## src/rtl/battleship_pkg.sv

```systemverilog
// ============================================================================
// Module   : battleship_pkg
// Purpose  : Shared board constants, placement state type and cell indexing.
// Revision : 1.0 - initial release
// ============================================================================
`default_nettype none

package battleship_pkg;

    localparam int DEFAULT_BOARD_N = 5;

    typedef enum logic [1:0] {
        ST_IDLE    = 2'd0,
        ST_PLACING = 2'd1,
        ST_DONE    = 2'd2
    } place_state_t;

    function automatic int cell_idx(input int row, input int col, input int n = DEFAULT_BOARD_N);
        return row * n + col;
    endfunction

endpackage

`default_nettype wire

```

## src/rtl/placement_cursor.sv

```systemverilog
// ============================================================================
// Module   : placement_cursor
// Purpose  : Saturating board cursor; one move per cycle, up > down > left > right.
// Revision : 1.0 - initial release
// ============================================================================
`default_nettype none

module placement_cursor #(
    parameter int BOARD_N = 5,
    parameter int CW      = 3
) (
    input  logic          clk,
    input  logic          rst,
    input  logic          clear,
    input  logic          en,
    input  logic          up,
    input  logic          down,
    input  logic          left,
    input  logic          right,
    output logic [CW-1:0] row,
    output logic [CW-1:0] col
);

    localparam logic [CW-1:0] c_max_pos = CW'(BOARD_N - 1);

    logic [CW-1:0] r_row;
    logic [CW-1:0] r_col;

    // The highest-priority pressed move is selected first; a wall then just
    // suppresses it rather than letting a lower-priority move through.
    always_ff @(posedge clk or posedge rst) begin
        if (rst) begin
            r_row <= '0;
            r_col <= '0;
        end else if (clear) begin
            r_row <= '0;
            r_col <= '0;
        end else if (en) begin
            if (up) begin
                if (r_row != '0) r_row <= r_row - 1'b1;
            end else if (down) begin
                if (r_row != c_max_pos) r_row <= r_row + 1'b1;
            end else if (left) begin
                if (r_col != '0) r_col <= r_col - 1'b1;
            end else if (right) begin
                if (r_col != c_max_pos) r_col <= r_col + 1'b1;
            end
        end
    end

    assign row = r_row;
    assign col = r_col;

endmodule

`default_nettype wire

```

## src/rtl/ship_placement_ctrl.sv

```systemverilog
// ============================================================================
// Module   : ship_placement_ctrl
// Purpose  : Colocation-phase controller: latches ship amount, places ships.
// Revision : 1.0 - initial release
// ============================================================================
`default_nettype none

module ship_placement_ctrl
    import battleship_pkg::*;
#(
    parameter int BOARD_N = DEFAULT_BOARD_N,
    parameter int CW      = 3
) (
    input  logic                   clk,
    input  logic                   rst,
    input  logic                   ships_decided,
    input  logic [2:0]             player_ship_amount_define,
    input  logic                   colocation_ships_State,
    input  logic                   btn_up,
    input  logic                   btn_down,
    input  logic                   btn_left,
    input  logic                   btn_right,
    input  logic                   btn_place,
    output logic [CW-1:0]          cursor_row,
    output logic [CW-1:0]          cursor_col,
    output logic [BOARD_N*BOARD_N-1:0] ship_grid,
    output logic [2:0]             ships_placed,
    output logic [2:0]             ships_remaining,
    output logic                   placing_active,
    output logic                   finished_placing,
    output logic                   place_error
);

    localparam int CELLS = BOARD_N * BOARD_N;
    localparam int IW    = $clog2(CELLS);

    place_state_t     r_state, w_state_nx;
    logic [CELLS-1:0] r_grid, w_grid_nx;
    logic [2:0]       r_placed, w_placed_nx;
    logic [2:0]       r_amount, w_amount_nx;
    logic             r_err, w_err_nx;
    logic             w_cur_clear;
    logic             w_cur_en;
    logic [CW-1:0]    w_row;
    logic [CW-1:0]    w_col;
    logic [IW-1:0]    w_idx;

    assign w_idx = IW'(cell_idx(int'(w_row), int'(w_col), BOARD_N));

    placement_cursor #(
        .BOARD_N (BOARD_N),
        .CW      (CW)
    ) u_cursor (
        .clk   (clk),
        .rst   (rst),
        .clear (w_cur_clear),
        .en    (w_cur_en),
        .up    (btn_up),
        .down  (btn_down),
        .left  (btn_left),
        .right (btn_right),
        .row   (w_row),
        .col   (w_col)
    );

    always_ff @(posedge clk or posedge rst) begin
        if (rst) begin
            r_state  <= ST_IDLE;
            r_grid   <= '0;
            r_placed <= '0;
            r_amount <= '0;
            r_err    <= 1'b0;
        end else begin
            r_state  <= w_state_nx;
            r_grid   <= w_grid_nx;
            r_placed <= w_placed_nx;
            r_amount <= w_amount_nx;
            r_err    <= w_err_nx;
        end
    end

    // Losing the placement phase takes precedence over a same-cycle place.
    always_comb begin
        w_state_nx  = r_state;
        w_grid_nx   = r_grid;
        w_placed_nx = r_placed;
        w_amount_nx = r_amount;
        w_err_nx    = 1'b0;
        w_cur_clear = 1'b0;
        w_cur_en    = 1'b0;
        case (r_state)
            ST_IDLE: begin
                if (ships_decided && (player_ship_amount_define != 3'd0) && colocation_ships_State) begin
                    w_amount_nx = player_ship_amount_define;
                    w_grid_nx   = '0;
                    w_placed_nx = 3'd0;
                    w_cur_clear = 1'b1;
                    w_state_nx  = ST_PLACING;
                end
            end
            ST_PLACING: begin
                if (!colocation_ships_State) begin
                    w_state_nx = ST_IDLE;
                end else if (btn_place) begin
                    if (r_grid[w_idx]) begin
                        w_err_nx = 1'b1;
                    end else begin
                        w_grid_nx[w_idx] = 1'b1;
                        w_placed_nx      = r_placed + 3'd1;
                        if (w_placed_nx == r_amount) w_state_nx = ST_DONE;
                    end
                end else begin
                    w_cur_en = 1'b1;
                end
            end
            ST_DONE: begin
                if (!colocation_ships_State) w_state_nx = ST_IDLE;
            end
            default: w_state_nx = ST_IDLE;
        endcase
    end

    assign cursor_row       = w_row;
    assign cursor_col       = w_col;
    assign ship_grid        = r_grid;
    assign ships_placed     = r_placed;
    assign ships_remaining  = r_amount - r_placed;
    assign placing_active   = (r_state == ST_PLACING);
    assign finished_placing = (r_state == ST_DONE);
    assign place_error      = r_err;

endmodule

`default_nettype wire

```

## config.mk

```make
export PLATFORM = ihp-sg13g2
export DESIGN_NAME = ship_placement_ctrl
export DESIGN_NICKNAME = d
export VERILOG_FILES = /design/src/rtl/battleship_pkg.sv /design/src/rtl/placement_cursor.sv /design/src/rtl/ship_placement_ctrl.sv
export SDC_FILE = /design/constraint.sdc
export NUM_CORES = 1
export LEC_CHECK = 0
export BUFFER_PORTS_ARGS = -buffer_cell sg13g2_buf_2
export CORE_UTILIZATION = 39
export CTS_CLUSTER_DIAMETER = 60
export DETAILED_ROUTE_END_ITERATION = 8
export GPL_TIMING_DRIVEN = 0
export PLACE_DENSITY = 0.59
export SETUP_SLACK_MARGIN = 0.05
export SLEW_MARGIN = 10
export SYNTH_ARGS = -nofsm -noshare
export SYNTH_HDL_FRONTEND = slang
export SYNTH_SLANG_ARGS = --single-unit
```

## constraint.sdc

```tcl
create_clock -name clk -period 1.95 [get_ports clk]
set_input_delay 0.195 -clock clk [delete_from_list [all_inputs] [get_ports clk]]
set_output_delay 0.195 -clock clk [all_outputs]
set_load 0.01 [all_outputs]
```

; Word-level counts from Yosys, hierarchy flattened
; Index checks and enable logic that the tools add are counted.
[totals]
input_bits = 12
elab_cells = 97
register_bits = 40
[op_classes]
mux = 44
n_eq_ne = 17
n_reduce_logical = 18
n_bitwise = 1
n_addsub = 7
n_lt_le_gt_ge = 2
multipliers = 1
[op_table]
columns = op, n
row1 = two-way mux 25 bit, 4
row2 = two-way mux 3 bit, 18
row3 = case mux 25 bit (2 select lines), 1
row4 = bitwise OR 25 bit, 1
row5 = nonzero test 3 bit, 7
row6 = two-way mux 2 bit, 6
row7 = "!= test 3 bit, second input constant", 4
row8 = two-way mux 1 bit, 11
row9 = "!= test 2 bit, second input constant", 5
row10 = AND reduction 5 bit, 2
row11 = "adder 3 x 1 -> 3 bit, second input constant", 3
row12 = "< comparator 5 x 6 -> 1 bit, second input constant", 1
row13 = "!= test 3 x 1 -> 1 bit, second input constant", 2
row14 = case mux 2 bit (3 select lines), 1
row15 = case mux 3 bit (2 select lines), 1
row16 = AND reduction 6 bit, 1
row17 = "subtractor 3 x 1 -> 3 bit, second input constant", 2
row18 = adder 5 x 3 -> 5 bit, 1
row19 = binary-select mux 1 bit (select 5 bit), 1
row20 = demux 1 bit (select 5 bit), 1
row21 = "greater-or-equal comparator 5 x 1 -> 1 bit, second input constant", 1
row22 = "multiplier 3 x 3 -> 5 bit, second input constant", 1
row23 = "!= test 2 x 1 -> 1 bit, second input constant", 2
row24 = AND reduction 4 bit, 1
row25 = other kinds (9), 12

; Depth between registers and ports, before layout
[logic_depth]
word_depth = 11
mapped_depth = 10

; By module
; Synthesis repeated with hierarchy kept, for this count alone.
[unflattened]
cells_unflattened = 333
hier_area_um2 = 4865.7
[by_module_without_submodules]
columns = module, cells_each, area_per_inst_um2, seq_area_each_um2, instances
row1 = ship_placement_ctrl, 278, 4060.1, 1665.6, 1
row2 = placement_cursor, 55, 805.6, 293.9, 1

; Worst setup path after synthesis
; OpenSTA, ideal clock, no wires.
[synth_timing]
path_kind = flip-flop to flip-flop
startpoint = register u_cursor.r_row[1] (netlist: u_cursor.row[1])
endpoint = register r_grid[13] (netlist: ship_grid[13])
stages_incl_launch_ff = 10
synth_period_minus_slack_ns = 1.662
arrival_time_ns = 1.524
n_path_buf = 2
setup_slack_ns = 0.288
setup_time_ns = 0.138
path_cell_list = dfrbpq_1 > buf_8 > xor2_1 > buf_4 > mux2_1 > nand2_1 > a21oi_2 > nor3_2 > nand4_1 > o21ai_1
[synth_via]
elab_chain_len = 11
elab_cells_between_ends = 16
classes_between = add/sub: 1 / mul: 1 / order compare: 2 / eq/ne: 1 / mux: 8 / bitwise: 1 / reduce/logical: 2
[synth_rtl]
columns = element, line
row1 = from (decl), placement_cursor.sv:26  ; logic [CW-1:0] r_row;
row2 = from (signal assigned), placement_cursor.sv:40  ; if (r_row != '0) r_row <= r_row - 1'b1;
row3 = from (signal assigned), placement_cursor.sv:42  ; if (r_row != c_max_pos) r_row <= r_row + 1'b1;
row4 = multiplier 3 x 3 -> 5 bit (*), battleship_pkg.sv:19  ; return row * n + col;
row5 = adder 5 x 3 -> 5 bit (*), battleship_pkg.sv:19
row6 = < comparator 5 x 6 -> 1 bit (not written as such) or greater-or-equal comparator 5 x 1 -> 1 bit (tied branches), ship_placement_ctrl.sv:108  ; w_grid_nx[w_idx] = 1'b1;
row7 = logical AND 1 bit (not written as such), ship_placement_ctrl.sv:108
row8 = two-way mux 1 bit (not written as such), ship_placement_ctrl.sv:108
row9 = demux 1 bit (select 5 bit), ship_placement_ctrl.sv:108
row10 = bitwise OR 25 bit (no line), --
row11 = two-way mux 25 bit, ship_placement_ctrl.sv:105  ; if (r_grid[w_idx]) begin
row12 = two-way mux 25 bit, ship_placement_ctrl.sv:104  ; end else if (btn_place) begin
row13 = two-way mux 25 bit, ship_placement_ctrl.sv:102  ; if (!colocation_ships_State) begin
row14 = case mux 25 bit (2 select lines), ship_placement_ctrl.sv:91  ; case (r_state)
row15 = to (signal assigned), ship_placement_ctrl.sv:75  ; r_grid <= w_grid_nx;
row16 = to (decl), ship_placement_ctrl.sv:38  ; logic [CELLS-1:0] r_grid, w_grid_nx;
; Mark *: on every way between the ends. The rest lies on a longest branch, timed or not. The select of a mux whose other input is x is not followed.
; A chain may end at the register's enable or synchronous reset.

; Worst setup path after layout
[layout_timing]
startpoint = register u_cursor.r_row[0] (netlist: u_cursor.row[0])
endpoint = register r_grid[19] (netlist: ship_grid[19])
; The elaborated chain is that of the path after synthesis.

==> impl_metrics.toml <==
[status]
status = "finished, final reports clean"

[clocking]
clkTransAtPathRegs_ns = 0.04
h-tree-depth = 3
numCtsBuffers = 9
clockBufferDepth = 2
cts_tree = "done"
cts-root-buf = "buf_4"
cts_num_sinks = 40
clk_latency_ns = 0.23

[global_route]
grt_usage = 0.0745
grt.overflow.total = 0
grt_pass1_vias = 2652
antenna_found_initial = 0
grt_pass1_wl_mm = 17.7
grt_max_degree = 9

[synth]
ys_warn_count = 1
synth_area_leaders = "dfrbpq_1, nand2_1, o21ai_1"
yosysUniqueCellTypes = 32
syn-cell-area_um2 = 4630
synth_common_cells = "nand2_1, dfrbpq_1, o21ai_1"
ys_seq_elements = 40
yosysTopAreaCell = "dfrbpq_1"
postSynthAreaPerCell_um2 = 14.6
synth_top_area_frac = 0.423
ys_seq_area_frac = 0.423
synth-main-ff-cell = "dfrbpq_1"
post-synth-top-count-cell = "nand2_1"
synth_nets = 330
synth_cells = 318

[timing]
drv_fanout = 0
setup_viol_count_final = 0
rsz0062_at_grt = "false"
worst_slew_pin_slew_ns = 0.332
final.min_clock_period_ns = 1.77
finalHoldViolCount = 0
timing.final.crit_share = 0.906
skew_ns = 0.00456
holdWs_ns = 0.154
max_freq_mhz = 566
drv_slew = 0
relSlewSlack = 0.868

[place]
placed_area_um2 = 5250
place_hpwl_mm = 8.58
dp_cells = 390
port_buffers = 51
place.gp.congestion = 0.483

[route]
via_per_inst = 6.17
drc = 0
wl_per_cell_um = 26.0
num_vias = 2618
wl_metal2_mm = 5.73
wl_metal4_um = 438
dr.max_layer_used = "Metal4"
routed_wl_mm = 11.0
drtIter0Drc = 276
wl_metal3_mm = 4.88
drtAntennaViolNets = 0
firstDrtPassIters = 4

[worst_setup_path]
start_kind = "flip-flop"
critPathKind = "flip-flop to flip-flop"
worstReg2RegStart = "u_cursor.row[0]"
cp.required_ns = 2.05
critPathMaxFanout = 8
reg2reg_to = "ship_grid[19]"
rrSetupSlack_ns = 0.18
r2r_cells = 13
endpoint_kind = "flip-flop"
arrival_ns = 1.86

[layout]
postLayoutCellArea_um2 = 5660
final_core_util = 0.493
fill_cells = 719
drive_above_1_share = 0.224
regArea_um2 = 1970
multi_input_area_um2 = 2490
n_antenna_cell = 0
nets = 438
fin_cells = 424
syn2layout_area_growth_pct = 22.2

[die]
io_pins = 52
start_util = 0.404
tap_cells = 0
die_width_um = 144
die-area_um2 = 20700
core_area_um2 = 11500
row_count = 28
die_h_um = 144

[worst_hold_path]
hold_class = "input port to flip-flop"
min_to = "r_state[1]"
holdPathStages = 3
hp-start = "colocation_ships_State"

[run]
drv_cap = 0

[power]
powerDensity_nw_per_um2 = 478
p_leak_nw = 384
vdd_drop_max_uv = 4150
-- where the power goes --
group | internal [mW] | switching (mW)
clock | 0.169 | 0.183
sequential | 1.28 | 0.0776
combinational | 0.476 | 0.525
total | 1.92 | 0.786
-- how the worst max path moves through the flow --
| stage | from | to | slack [ns] |
|---|---|---|---|
| floorplan | u_cursor.row[1] | ship_grid[13] | 0.29 |
| global placement | u_cursor.col[1] | ship_grid[5] | -0.21 |
| detailed placement | u_cursor.col[1] | ship_grid[1] | -0.49 |
| CTS | u_cursor.row[0] | ships_placed[0] | 0.05 |
| global route | u_cursor.row[1] | ships_placed[0] | 0.04 |
| finish | u_cursor.row[0] | ship_grid[19] | 0.18 |
-- metal layers --
layer	vias up	GRT usage
Metal5	-	0
Metal2	1190	0.194
Metal3	69	0.114
Metal4	0	0
Metal1	1359	-
-- metrics by stage --
stage	TNS [ns]	setup slack (ns)	power, mW
2_1_floorplan	0	0.288	1.97
3_3_place_gp	-1.63	-0.211	2.24
3_5_place_dp	-8.38	-0.487	2.29
4_1_cts	0	0.0549	2.66
5_1_grt	0	0.0365	2.87
6_report	0	0.183	2.71
-- cell usage in the layout (no fill, tap or decap), types with 9 or more instances in the layout --
cell type,count
a21oi_1,10
a22oi_1,19
and2_1,13
buf_1,38
buf_2,64
buf_4,18
dfrbpq_1,35
inv_1,12
mux2_1,15
nand2_1,51
nand2b_1,9
nand3_1,12
nor2_1,22
nor2b_1,15
o21ai_1,39
-- sequential cells by signal (all words and copies together), names as in the netlist --
register / flops
u_cursor.col: 3
r_state: 2
u_cursor.row: 3
place_error: 1
ships_placed: 3
r_amount: 3
ship_grid: 25
-- kinds of logic after synthesis --
logic type,Yosys count,share of synthesized area
AND/OR/NAND/NOR,153,0.288
XOR/XNOR,7,0.0219
AO/OA/AOI/OAI,75,0.160
flip-flops,40,0.423
buffers and inverters,27,0.0443
multiplexers,16,0.0627
-- layout make-up --
| type | count | share of cell area |
|---|---|---|
| sequential | 40 | 0.348 |
| inverter | 12 | 0.0115 |
| buffer | 15 | 0.0247 |
| timing repair buffer | 97 | 0.154 |
| clock buffer | 9 | 0.0231 |
| multi-input combinational | 251 | 0.439 |
-- timing repair --
item,in CTS,in global routing
endpoints found under the setup margin,31,31
pin swaps,8,8
setup buffers,11,14
endpoints found under the hold margin,0,0
hold buffers,0,0
gates resized for setup,4,17
-- worst max-delay path, stage by stage, from the launching register on --
cell	delay (ns)
dfrbpq_2	0.21
buf_2	0.10
buf_4	0.12
nor2_2	0.06
buf_4	0.10
mux2_2	0.16
a22oi_1	0.10
o21ai_1	0.11
buf_1	0.09
nor3_2	0.14
buf_1	0.11
buf_2	0.08
nand2_1	0.13
o21ai_1	0.12
(Power assumes the default switching activity.)
